### src/rtl/qif_frame_scheduler_if.sv
// Pin-side bundle of the QIF frame scheduler: config writes, monitor select and status outputs.
// The master drives config and monitor select, and the slave (the scheduler) drives the status.
interface qif_frame_scheduler_if #(
  parameter int N_NEUR = 4
);
  logic              ena;
  logic              cfg_we;
  logic [1:0]        cfg_addr;
  logic [7:0]        cfg_data;
  logic [1:0]        mon_sel;
  logic [7:0]        v_mon;
  logic [N_NEUR-1:0] spike;
  logic              busy;
  logic              frame_done;
  logic              overrun;

  modport master (
    output ena, cfg_we, cfg_addr, cfg_data, mon_sel,
    input  v_mon, spike, busy, frame_done, overrun
  );

  modport slave (
    input  ena, cfg_we, cfg_addr, cfg_data, mon_sel,
    output v_mon, spike, busy, frame_done, overrun
  );
endinterface

### src/rtl/qif_frame_scheduler.sv
// Round-robin scheduler that time-shares one QIF update unit across N_NEUR virtual neurons.
// One frame (a READ/WRITE pair per neuron, then DONE) runs on each prescaled integration tick.
module qif_frame_scheduler #(
  parameter int          N_NEUR   = 4,
  parameter logic [23:0] TICK_DIV = 24'd10_000_000,
  parameter logic [7:0]  V_TH     = 8'd200,
  parameter logic [7:0]  V_RESET  = 8'd0,
  parameter logic [7:0]  LEAK     = 8'd1
) (
  input logic                   clk,
  input logic                   rst_n,
  qif_frame_scheduler_if.slave  bus
);
  localparam int CW = $clog2(N_NEUR);

  typedef enum logic [1:0] {S_IDLE, S_READ, S_WRITE, S_DONE} state_t;

  state_t      state_reg;
  logic [CW-1:0] ch_reg;
  logic [23:0] count_reg;
  logic [7:0]  op_v_reg;
  logic [7:0]  op_i_reg;
  logic [7:0]  v_reg [N_NEUR];
  logic [7:0]  i_reg [N_NEUR];
  logic [7:0]  v_mon_reg;
  logic [N_NEUR-1:0] spike_reg;
  logic        busy_reg;
  logic        frame_done_reg;
  logic        overrun_reg;

  logic        tick;
  logic [15:0] prod;
  logic [9:0]  sum;
  logic [9:0]  net;
  logic        fire;
  logic [7:0]  v_new;
  logic [N_NEUR-1:0] v_we;
  logic [N_NEUR-1:0] i_we;

  assign tick = bus.ena && (count_reg == TICK_DIV - 24'd1);

  // Shared update unit, fed only from the operand registers latched in READ.
  assign prod  = 16'(op_v_reg) * 16'(op_v_reg);
  assign sum   = 10'(op_v_reg) + 10'(prod >> 8) + 10'(op_i_reg);
  assign net   = (sum >= {2'b00, LEAK}) ? sum - {2'b00, LEAK} : 10'd0;
  assign fire  = (net >= {2'b00, V_TH});
  assign v_new = fire ? V_RESET : net[7:0];

  generate
    for (genvar gi = 0; gi < N_NEUR; gi++) begin : g_we
      assign v_we[gi] = (state_reg == S_WRITE) && (ch_reg == CW'(gi));
      assign i_we[gi] = bus.cfg_we && (bus.cfg_addr == CW'(gi));
    end
  endgenerate

  // Register file: a config write in a READ cycle lands after READ has sampled the old value.
  always_ff @(posedge clk or negedge rst_n) begin
    if (!rst_n) begin
      for (int n = 0; n < N_NEUR; n++) begin
        v_reg[n] <= V_RESET;
        i_reg[n] <= 8'd0;
      end
    end else begin
      for (int n = 0; n < N_NEUR; n++) begin
        if (i_we[n]) i_reg[n] <= bus.cfg_data;
        if (v_we[n]) v_reg[n] <= v_new;
      end
    end
  end

  always_ff @(posedge clk or negedge rst_n) begin
    if (!rst_n) begin
      state_reg      <= S_IDLE;
      ch_reg         <= '0;
      count_reg      <= 24'd0;
      op_v_reg       <= 8'd0;
      op_i_reg       <= 8'd0;
      v_mon_reg      <= 8'd0;
      spike_reg      <= '0;
      busy_reg       <= 1'b0;
      frame_done_reg <= 1'b0;
      overrun_reg    <= 1'b0;
    end else begin
      spike_reg      <= '0;
      frame_done_reg <= 1'b0;
      v_mon_reg      <= v_reg[bus.mon_sel];

      if (bus.ena) count_reg <= (count_reg == TICK_DIV - 24'd1) ? 24'd0 : count_reg + 24'd1;

      // DONE is the frame's last cycle, so a tick there chains straight into the next frame.
      if (tick && (state_reg == S_READ || state_reg == S_WRITE)) overrun_reg <= 1'b1;

      case (state_reg)
        S_IDLE: begin
          if (tick) begin
            state_reg <= S_READ;
            ch_reg    <= '0;
            busy_reg  <= 1'b1;
          end
        end
        S_READ: begin
          op_v_reg  <= v_reg[ch_reg];
          op_i_reg  <= i_reg[ch_reg];
          state_reg <= S_WRITE;
        end
        S_WRITE: begin
          spike_reg <= fire ? (N_NEUR'(1) << ch_reg) : '0;
          if (ch_reg == CW'(N_NEUR - 1)) begin
            state_reg <= S_DONE;
          end else begin
            ch_reg    <= ch_reg + 1'b1;
            state_reg <= S_READ;
          end
        end
        S_DONE: begin
          frame_done_reg <= 1'b1;
          if (tick) begin
            state_reg <= S_READ;
            ch_reg    <= '0;
          end else begin
            state_reg <= S_IDLE;
            busy_reg  <= 1'b0;
          end
        end
        default: state_reg <= S_IDLE;
      endcase
    end
  end

  assign bus.v_mon      = v_mon_reg;
  assign bus.spike      = spike_reg;
  assign bus.busy       = busy_reg;
  assign bus.frame_done = frame_done_reg;
  assign bus.overrun    = overrun_reg;
endmodule

### src/flat_wrapper.sv
// flat-port wrapper written by rule: the top's interface ports become plain ports
module qif_frame_scheduler_flat 
#(
  parameter int          N_NEUR   = 4,
  parameter logic [23:0] TICK_DIV = 24'd10_000_000,
  parameter logic [7:0]  V_TH     = 8'd200,
  parameter logic [7:0]  V_RESET  = 8'd0,
  parameter logic [7:0]  LEAK     = 8'd1
)
  (clk, rst_n, bus_ena, bus_cfg_we, bus_cfg_addr, bus_cfg_data, bus_mon_sel, bus_v_mon, bus_spike, bus_busy, bus_frame_done, bus_overrun);
  qif_frame_scheduler_if #(.N_NEUR(N_NEUR)) bus_i ();
  input logic clk;
  input logic rst_n;
  input wire logic [$bits(bus_i.ena)-1:0] bus_ena;
  input wire logic [$bits(bus_i.cfg_we)-1:0] bus_cfg_we;
  input wire logic [$bits(bus_i.cfg_addr)-1:0] bus_cfg_addr;
  input wire logic [$bits(bus_i.cfg_data)-1:0] bus_cfg_data;
  input wire logic [$bits(bus_i.mon_sel)-1:0] bus_mon_sel;
  output wire logic [$bits(bus_i.v_mon)-1:0] bus_v_mon;
  output wire logic [$bits(bus_i.spike)-1:0] bus_spike;
  output wire logic [$bits(bus_i.busy)-1:0] bus_busy;
  output wire logic [$bits(bus_i.frame_done)-1:0] bus_frame_done;
  output wire logic [$bits(bus_i.overrun)-1:0] bus_overrun;
  assign bus_i.ena = bus_ena;
  assign bus_i.cfg_we = bus_cfg_we;
  assign bus_i.cfg_addr = bus_cfg_addr;
  assign bus_i.cfg_data = bus_cfg_data;
  assign bus_i.mon_sel = bus_mon_sel;
  assign bus_v_mon = bus_i.v_mon;
  assign bus_spike = bus_i.spike;
  assign bus_busy = bus_i.busy;
  assign bus_frame_done = bus_i.frame_done;
  assign bus_overrun = bus_i.overrun;
  qif_frame_scheduler #(.N_NEUR(N_NEUR), .TICK_DIV(TICK_DIV), .V_TH(V_TH), .V_RESET(V_RESET), .LEAK(LEAK)) u_core (.clk(clk), .rst_n(rst_n), .bus(bus_i));
endmodule
### config.mk
export PLATFORM = asap7
export DESIGN_NAME = qif_frame_scheduler_flat
export DESIGN_NICKNAME = d
export VERILOG_FILES = /design/src/rtl/qif_frame_scheduler_if.sv /design/src/rtl/qif_frame_scheduler.sv /design/src/flat_wrapper.sv
export SDC_FILE = /design/constraint.sdc
export NUM_CORES = 1
export LEC_CHECK = 0
export ABC_AREA = 1
export CORE_UTILIZATION = 50
export CORNER = TC
export CTS_CLUSTER_DIAMETER = 10
export DETAILED_ROUTE_END_ITERATION = 10
export DONT_BUFFER_PORTS = 1
export PLACE_DENSITY = 0.67
export SYNTH_ARGS = -nofsm -noshare
export SYNTH_HDL_FRONTEND = slang
export SYNTH_SLANG_ARGS = --single-unit
### constraint.sdc
# times in ps, capacitances in fF
create_clock -name clk -period 980 [get_ports clk]
set_input_delay 196 -clock clk [delete_from_list [all_inputs] [get_ports clk]]
set_output_delay 196 -clock clk [all_outputs]
set_load 2 [all_outputs]
==> metrics.yaml, run 1 <==
timing:
  fin_crit_ps: 1019
  setup_slack_ps: -39.4
  timing.fmax_mhz: 981
  grt_setup_unrepaired: "yes"
  drv_slew: 0
  fin_crit_sh_pct: 104
  finalClockSkew_ps: 6.42
  setup_violations: 36
  tightest_slew_ps: 225
  max_slew_margin_pct: 29.6
  finalSetupTns_ps: -1265
  hold_ws_ps: 56.5
  hold_violations: 0
routing:
  wl_m2_um: 845
  drc: 0
  dr.pass1.iters: 4
  vias_per_cell: 6.55
  postRouteAntennaNets: 0
  dr_total_vias: 8350
  wl_m4_um: 177
  route.m3.wl_mm: 1.17
  drt-total-wl_mm: 2.23
  avgRoutedWirePerCell_um: 1.75
  drt_iter0_drc: 91
clock_tree:
  cts-root-buf: "BUFx4"
  clk_latency_ps: 87
  holdBufCountCts: 0
  path_clk_slew_ps: 15
  cts_made_buffers: 17
  htreeDepth: 4
  clkSinkCount: 123
  cts_tree: "done"
  clockBufferDepth: 2
worst_setup_path:
  r2r_start: "u_core.op_v_reg[6]"
  r2r_slack_ps: -39
  r2r-end: "u_core.v_reg[20]"
  cp_data_arrival_time_ps: 1077
  crit_type: "flip-flop to flip-flop"
  cpMostUsedCell: "AOI21x1"
  start_kind: "flip-flop"
  critPathMaxFanout: 5
  cp_slowest_cell: "FAx1"
  ff2ff_path_depth: 36
  cp.required_ps: 1038
  max_stage_delay_ps: 78
  critPathCaptureType: "flip-flop"
power_and_ir_drop:
  leakage_nw: 130
  seqPwrFrac_pct: 40.3
  ir_worst_vdd_mv: 1.02
  clockPowerShare_pct: 48.4
  power.switching_uw: 94.7
  p_int_uw: 216
  p_comb_share_pct: 11.3
  p_total_uw: 311
  switching_share_pct: 30.5
  power_density_nw_per_um2: 2140
yosys:
  syn_inst: 947
  yosysWarnings: 1
  syn_avg_cell_area_um2: 0.132
  synthFlopType: "DFFASRHQNx1"
  yosysSeqAreaShare_pct: 37.4
  synth_cell_types: 40
  syn-cell-area_um2: 125
  async_flop_share_pct: 100
  synth_seq_cells: 123
placement:
  gp_congestion: 0.573
  placed_area_um2: 138
  io_buffers: 0
  hpwl_mm: 1.66
floorplan:
  rows: 58
  die_w_um: 17.8
  start_util_pct: 50.5
  pin_count: 31
  die_h_um: 17.8
  dieArea_um2: 317
  core_um2: 247
min_path:
  min_from: "u_core.op_i_reg[0]"
  hold_class: "flip-flop to flip-flop"
  min_to: "u_core.op_i_reg[0]"
  hold_depth: 1
finish:
  drive_above_1_share_pct: 25.6
  fin_util_pct: 58.9
  stdcell_area_um2: 145
  area_delta_synth_final_pct: 16.5
  antenna_cells: 0
  nets: 1183
job:
  drv_cap: 0
global_route:
  grt_pass1_wl_mm: 3.74
  grt_pass1_vias: 7925
  grt_max_degree: 124
  grt_usage_pct: 8.85
  grt-ovfl-total: 0
outcome:
  violations: "setup timing"
  outcome: "finished, violations left"
==> area by class of cell <==
cell class / count / area, um2
clock inverters: 14 / 2.04
well taps: 116 / 3.38
flip-flops and latches: 123 / 46.6
multi-input cells: 637 / 69.0
fillers: 1344 / 102
repair buffers: 101 / 9.16
tie cells: 123 / 5.38
inverters: 144 / 6.46
clock buffers: 17 / 3.37
==> placed cells by master (no fill, tap or decap), drive strengths merged, types with 7 or more instances in the layout <==
cell type	netlist	routed
AND2	18	18
AND3	12	12
AO21	108	108
AO32	7	7
AOI21	78	78
BUF	42	118
DFFASRHQN	123	123
FA	20	20
INV	144	155
NAND2	69	69
NAND3	9	9
NOR2	131	131
OA21	71	71
OAI21	40	40
OR3	8	8
TIEHI	1	123
XOR2	43	43
==> per-stage QoR <==
| stage | setup WS (ps) | std cells |
|---|---|---|
| finish | -39.4 | 1275 |
| global route | -92.5 | 1275 |
| CTS | -35.4 | 1272 |
| detailed placement | -71.9 | 1226 |
| global placement | -69.5 | 1226 |
| floorplan | -99.2 | 1069 |
==> synthesized netlist by cell type, types with 18 or more instances <==
master	number	area (um2)
INVx1	139	6.08
NOR2x1	127	11.1
DFFASRHQNx1	123	46.6
AO21x1	108	9.45
AOI21x1	78	9.10
OA21x2	71	7.25
NAND2x1	63	5.51
XOR2x2	41	6.58
OAI21x1	40	4.67
BUFx2	37	2.70
FAx1	20	4.08
AND2x2	18	1.57
==> worst max-delay path: cells and delay by family (launching register included) <==
| family | cells | cell delay (ps) |
|---|---|---|
| DFF | 1 | 62 |
| AOI/OAI and AO/OA | 12 | 262 |
| xor gates and xnor gates | 1 | 35 |
| adders and majority gates | 5 | 273 |
| and+or+nand+nor | 9 | 162 |
| buffers and inverters | 9 | 192 |
==> logic make-up (layout without fill, tap and decap cells) <==
kind of cell               count (synthesis)  in the layout  synth area share (%)
other                                      1            123                0.0351
xor gates and xnor gates                  47             47                  6.08
AOI/OAI and AO/OA                        312            312                  26.0
buffers and inverters                    186            276                  7.84
adders and majority gates                 21             21                  3.38
and+or+nand+nor                          257            257                  19.3
DFF                                      123            123                  37.4
==> power groups by stage <==
stage          combinational (mW)  clock, mW  sequential [mW]
3_3_place_gp               0.0346          0            0.127
2_1_floorplan              0.0341          0            0.127
6_report                   0.0352      0.151            0.125
3_5_place_dp               0.0350          0            0.128
5_1_grt                    0.0372      0.157            0.126
4_1_cts                    0.0351      0.152            0.125
==> layer usage <==
layer / GRT usage (%) / share of wire, % / up-vias
M1: - / - / 3279
M2: 20.7 / 38 / 4689
M3: 18.6 / 53 / 349
M4: 2.11 / 7.9 / 33
M5: 1.77 / 1.6 / 0
M6: 0 / 0 / 0
M7: 0 / 0 / -
==> what timing repair did <==
action / CTS / global route
resized for setup: 7 / 2
pin swaps: 23 / 14
setup endpoints to repair: 36 / 36
setup buffers: 15 / 3
==> worst max path at each step <==
stage / to / cells after the start / slack [ps] / start
3_5_place_dp: u_core.v_reg[28] / 29 / -72 / u_core.op_v_reg[6]
4_1_cts: u_core.v_reg[20] / 30 / -35 / u_core.op_v_reg[6]
3_3_place_gp: u_core.v_reg[28] / 29 / -69 / u_core.op_v_reg[6]
5_1_grt: u_core.v_reg[20] / 37 / -93 / u_core.op_v_reg[6]
6_report: u_core.v_reg[20] / 36 / -39 / u_core.op_v_reg[6]
2_1_floorplan: u_core.v_reg[18] / 36 / -99 / u_core.op_v_reg[6]
Power figures use the tool's default switching activity.
==> run 2, diff against run 1 <==
- PLACE_DENSITY: 0.67 -> 0.77
==> metrics.yaml, run 2 (synthesized netlist as in run 1, its figures left out) <==
clock_tree:
  cts-root-buf: "BUFx4"
  holdBufCountCts: 0
  cts_made_buffers: 17
  clk_latency_ps: 85
  htreeDepth: 4
  clockBufferDepth: 2
  path_clk_slew_ps: 15
  clkSinkCount: 123
  cts_tree: "done"
routing:
  dr_total_vias: 8280
  wl_m2_um: 805
  drt_iter0_drc: 145
  maxUsedRoutingLayer: "M5"
  avgRoutedWirePerCell_um: 1.75
  drt-total-wl_mm: 2.19
  drc: 0
  wl_m4_um: 197
  route.m3.wl_mm: 1.16
  dr.pass1.iters: 4
  postRouteAntennaNets: 0
  vias_per_cell: 6.61
worst_setup_path:
  critPathCaptureType: "flip-flop"
  cpMostUsedCell: "FAx1"
  r2r_start: "u_core.op_v_reg[6]"
  r2r_slack_ps: -15
  ff2ff_path_depth: 29
  cp_slowest_cell: "FAx1"
  start_kind: "flip-flop"
  cp.required_ps: 1038
  r2r-end: "u_core.v_reg[19]"
  crit_type: "flip-flop to flip-flop"
  critPathMaxFanout: 5
  max_stage_delay_ps: 78
  cp_data_arrival_time_ps: 1053
timing:
  finalClockSkew_ps: 6.96
  drv_slew: 0
  setup_slack_ps: -15.4
  timing.fmax_mhz: 1000
  max_slew_margin_pct: 23.1
  fin_crit_sh_pct: 102
  grt_setup_unrepaired: "yes"
  fin_crit_ps: 995
  setup_violations: 36
  hold_violations: 0
  tightest_slew_ps: 246
finish:
  area_delta_synth_final_pct: 14.6
  nets: 1159
  final_common_cell: "INVx1"
  layout_common_cells: "INVx1 (136), DFFASRHQNx1 (123), TIEHIx1 (123), NOR2x1 (118), AO21x1 (108)"
  nFillCells: 1243
  fin_util_pct: 57.9
  stdcell_count: 1252
  multi_input_area_um2: 69.0
  register_area_um2: 46.6
  drive_above_1_share_pct: 24.2
  antenna_cells: 0
placement:
  place_worst_setup_slack_ps: -70.2
  place_inst: 1209
  hpwl_mm: 1.63
  gp_congestion: 0.580
  io_buffers: 0
job:
  drv_cap: 0
floorplan:
  core_um2: 247
  rows: 58
  pin_count: 31
  start_util_pct: 50.5
  die_h_um: 17.8
  dieArea_um2: 317
  die_w_um: 17.8
power_and_ir_drop:
  power_density_nw_per_um2: 2240
  p_total_uw: 321
  leakage_nw: 126
  ir_worst_vdd_mv: 1.31
min_path:
  min_from: "u_core.op_i_reg[0]"
  min_to: "u_core.op_i_reg[0]"
  hold_class: "flip-flop to flip-flop"
  hold_depth: 1
global_route:
  grt_pass1_wl_mm: 3.68
  grt_usage_pct: 8.73
  grt-ovfl-total: 0
  grt_pass1_vias: 7765
  grt_max_degree: 124
outcome:
  outcome: "finished, violations left"
  violations: "setup timing"
## run 2: changes by cell type in the layout (fill, tap and decap cells not counted), sizes merged
cell,before,now
BUF,118,97
CKINVDC,3,0
INV,155,156
## run 2: worst max-delay path by stage
stage	slack [ps]	from	cells after the start	endpoint
global placement	-64	u_core.op_v_reg[7]	28	u_core.v_reg[25]
global route	-61	u_core.op_v_reg[6]	28	u_core.v_reg[19]
detailed placement	-70	u_core.op_v_reg[7]	28	u_core.v_reg[25]
finish	-15	u_core.op_v_reg[6]	29	u_core.v_reg[19]
CTS	-36	u_core.op_v_reg[6]	29	u_core.v_reg[22]
floorplan	-99	u_core.op_v_reg[6]	36	u_core.v_reg[18]
## run 2: power breakdown
part	leakage (nW)	internal (mW)	switching (mW)
sequential	19.5	0.117	0.00793
combinational	98.9	0.0190	0.0162
clock	7.40	0.0888	0.0713
total	126	0.225	0.0954
## run 2: layer usage
layer	track usage, %	vias up
M1	-	3232
M2	20.4	4631
M3	18.4	383
M4	2.16	34
M5	1.58	0
M6	0	0
M7	0	-
## run 2: stage by stage
| stage | instance area, um2 | TNS, ps | hold WS, ps |
|---|---|---|---|
| floorplan | 131 | -3305 | 54.8 |
| global placement | 136 | -2053 | 56.8 |
| detailed placement | 136 | -2264 | 58.0 |
| CTS | 143 | -1182 | 57.5 |
| global route | 143 | -2036 | 60.2 |
| finish | 143 | -425 | 57.0 |
## run 2: repair_timing
action,in CTS,in global routing
endpoints found under the setup margin,36,36
gates resized for setup,10,2
cloned,1,0
pin swaps,23,13
setup buffers,8,2
## run 2: area by class of cell
cell class / instances / share of cell area [%]
tap: 116 / 2.37
clock inverter: 12 / 0.918
sequential: 123 / 32.6
multi-input combinational: 637 / 48.2
inverter: 144 / 4.52
clock buffer: 20 / 2.69
timing repair buffer: 77 / 4.91
tie: 123 / 3.76
## run 2: worst max-delay path: cells and delay by family (launching register included)
kind                       cells  cell delay [ps]
adders and majority gates      9              472
buffers and inverters          9              200
xor gates and xnor gates       3              104
AOI/OAI and AO/OA              4               73
DFF                            1               61
and+or+nand+nor                4               54
==> run 3, diff against run 2 <==
- PLACE_DENSITY: 0.77 -> 0.75
- clock period: 980 -> 1105 ps (I/O delays scaled with it)
==> metrics.yaml, run 3 (synthesized netlist as in run 1, its figures left out) <==
outcome:
  outcome: "complete, no violations"
clock_tree:
  clk_latency_ps: 84
  path_clk_slew_ps: 15
  cts-root-buf: "BUFx4"
  htreeDepth: 4
  cts_made_buffers: 17
  clockBufferDepth: 2
  cts_tree: "done"
  clkSinkCount: 123
  holdBufCountCts: 0
worst_setup_path:
  crit_start: "u_core.op_v_reg[6]"
  critPathMaxFanout: 6
  cpMostUsedCell: "FAx1"
  r2r-end: "u_core.v_reg[27]"
  max_stage_delay_ps: 80
  ff2ff_path_depth: 27
  r2r_start: "u_core.op_v_reg[6]"
  crit_type: "flip-flop to flip-flop"
  cp.required_ps: 1162
  cp_slowest_cell: "FAx1"
  cp_data_arrival_time_ps: 1102
  critPathCaptureType: "flip-flop"
  r2r_slack_ps: 60
  start_kind: "flip-flop"
global_route:
  grt_usage_pct: 8.68
  grt_pass1_vias: 7549
  grt_max_degree: 124
  grt_pass1_wl_mm: 3.65
  grt-ovfl-total: 0
timing:
  max_slew_margin_pct: 27.9
  tightest_slew_ps: 231
  finalClockSkew_ps: 5.91
  timing.fmax_mhz: 957
  fin_crit_sh_pct: 94.5
  hold_violations: 0
  drv_slew: 0
  setup_violations: 0
  fin_crit_ps: 1045
  grt_setup_unrepaired: "yes"
  hold_ws_ps: 58.0
placement:
  place_inst: 1158
  io_buffers: 0
  hpwl_mm: 1.61
  gp_congestion: 0.572
routing:
  vias_per_cell: 6.71
  avgRoutedWirePerCell_um: 1.85
  dr.pass1.iters: 2
  postRouteAntennaNets: 0
  drc: 0
  dr_total_vias: 8063
  drt_iter0_drc: 155
  drt-total-wl_mm: 2.22
floorplan:
  die_w_um: 17.8
  start_util_pct: 50.5
  pin_count: 31
  dieArea_um2: 317
  rows: 58
  core_um2: 247
  die_h_um: 17.8
finish:
  drive_above_1_share_pct: 19.9
  area_delta_synth_final_pct: 10.8
  stdcell_count: 1201
  nets: 1108
  nFillCells: 1294
  layout_common_cells: "INVx1 (137), NOR2x1 (125), DFFASRHQNx1 (123), TIEHIx1 (123), AO21x1 (108)"
  antenna_cells: 0
  final_common_cell: "INVx1"
power_and_ir_drop:
  p_int_uw: 197
  p_comb_share_pct: 11.1
  ir_worst_vdd_mv: 1.11
  power.switching_uw: 84.7
  seqPwrFrac_pct: 39.4
  power_density_nw_per_um2: 2040
  clockPowerShare_pct: 49.5
  leakage_nw: 114
  switching_share_pct: 30.0
min_path:
  hold_class: "flip-flop to flip-flop"
  min_to: "u_core.op_i_reg[0]"
  hold_depth: 1
  min_from: "u_core.op_i_reg[0]"
job:
  drv_cap: 0
## run 3: cell types whose count changed in the layout (fill, tap and decap cells not counted), moves of 2 or more
cell | previous run | this run
BUFx3 | 72 | 24
NOR2x1 | 118 | 125
NOR2x2 | 13 | 6
BUFx6f | 5 | 0
INVx6 | 8 | 3
BUFx8 | 0 | 2
CKINVDCx6p67 | 0 | 2
INVx4 | 3 | 5
## run 3: power by group through the flow
| stage | combinational, mW | sequential, mW | clock [mW] |
|---|---|---|---|
| finish | 0.0313 | 0.111 | 0.140 |
| global route | 0.0330 | 0.112 | 0.145 |
| CTS | 0.0313 | 0.111 | 0.140 |
| detailed placement | 0.0311 | 0.113 | 0 |
| global placement | 0.0306 | 0.113 | 0 |
| floorplan | 0.0302 | 0.112 | 0 |
## run 3: metal layers
layer  routed length [um]  global-route usage (%)
M2                    825                    20.3
M3                   1170                    18.3
M4                    183                    2.11
M5                     33                    1.62
M6                      0                       0
M7                      0                       0
## run 3: worst max path at each step
stage | to | cells past startpoint | slack, ps
floorplan | u_core.v_reg[23] | 35 | 5
global placement | u_core.v_reg[25] | 26 | -21
detailed placement | u_core.v_reg[25] | 26 | -36
CTS | u_core.v_reg[17] | 36 | 0.4
global route | u_core.v_reg[19] | 27 | -3
finish | u_core.v_reg[27] | 27 | 60
## run 3: timing repair
action                                 4_1_cts  5_1_grt
pin swaps                                    4       18
gates cloned                                 0        1
resized for setup                            0       10
endpoints found under the hold margin        0        0
setup endpoints to repair                   36       36
setup buffers                                2        8
## run 3: final cells by class
class | instances | area (um2) | share of cell area (%)
flip-flops and latches | 123 | 46.6 | 33.7
clock buffers | 19 | 3.72 | 2.69
repair buffers | 26 | 2.42 | 1.75
well taps | 116 | 3.38 | 2.45
inverters | 144 | 6.44 | 4.66
multi-input cells | 637 | 68.6 | 49.6
tie cells | 123 | 5.38 | 3.89
clock inverters | 13 | 1.78 | 1.29
## run 3: worst max-delay path, delay by kind of cell, from the launching register on
kind | cells | cell delay (ps)
AND/OR/NAND/NOR | 4 | 88
AO/OA/AOI/OAI | 4 | 76
flip-flops | 1 | 79
adder cells (fa/ha/maj) | 10 | 561
buffers and inverters | 8 | 168
XOR/XNOR | 1 | 41
## run 3: metrics by stage
step           setup WS [ps]  setup TNS, ps  util [%]  cell area (um2)  total power, mW
2_1_floorplan           4.88              0         -              130            0.143
3_3_place_gp           -20.8           -401      53.3              131            0.144
3_5_place_dp           -36.3           -912      53.3              131            0.144
4_1_cts                0.430              0      55.6              137            0.283
5_1_grt                -2.78          -17.8      56.0              138            0.290
6_report                60.4              0      56.0              138            0.282
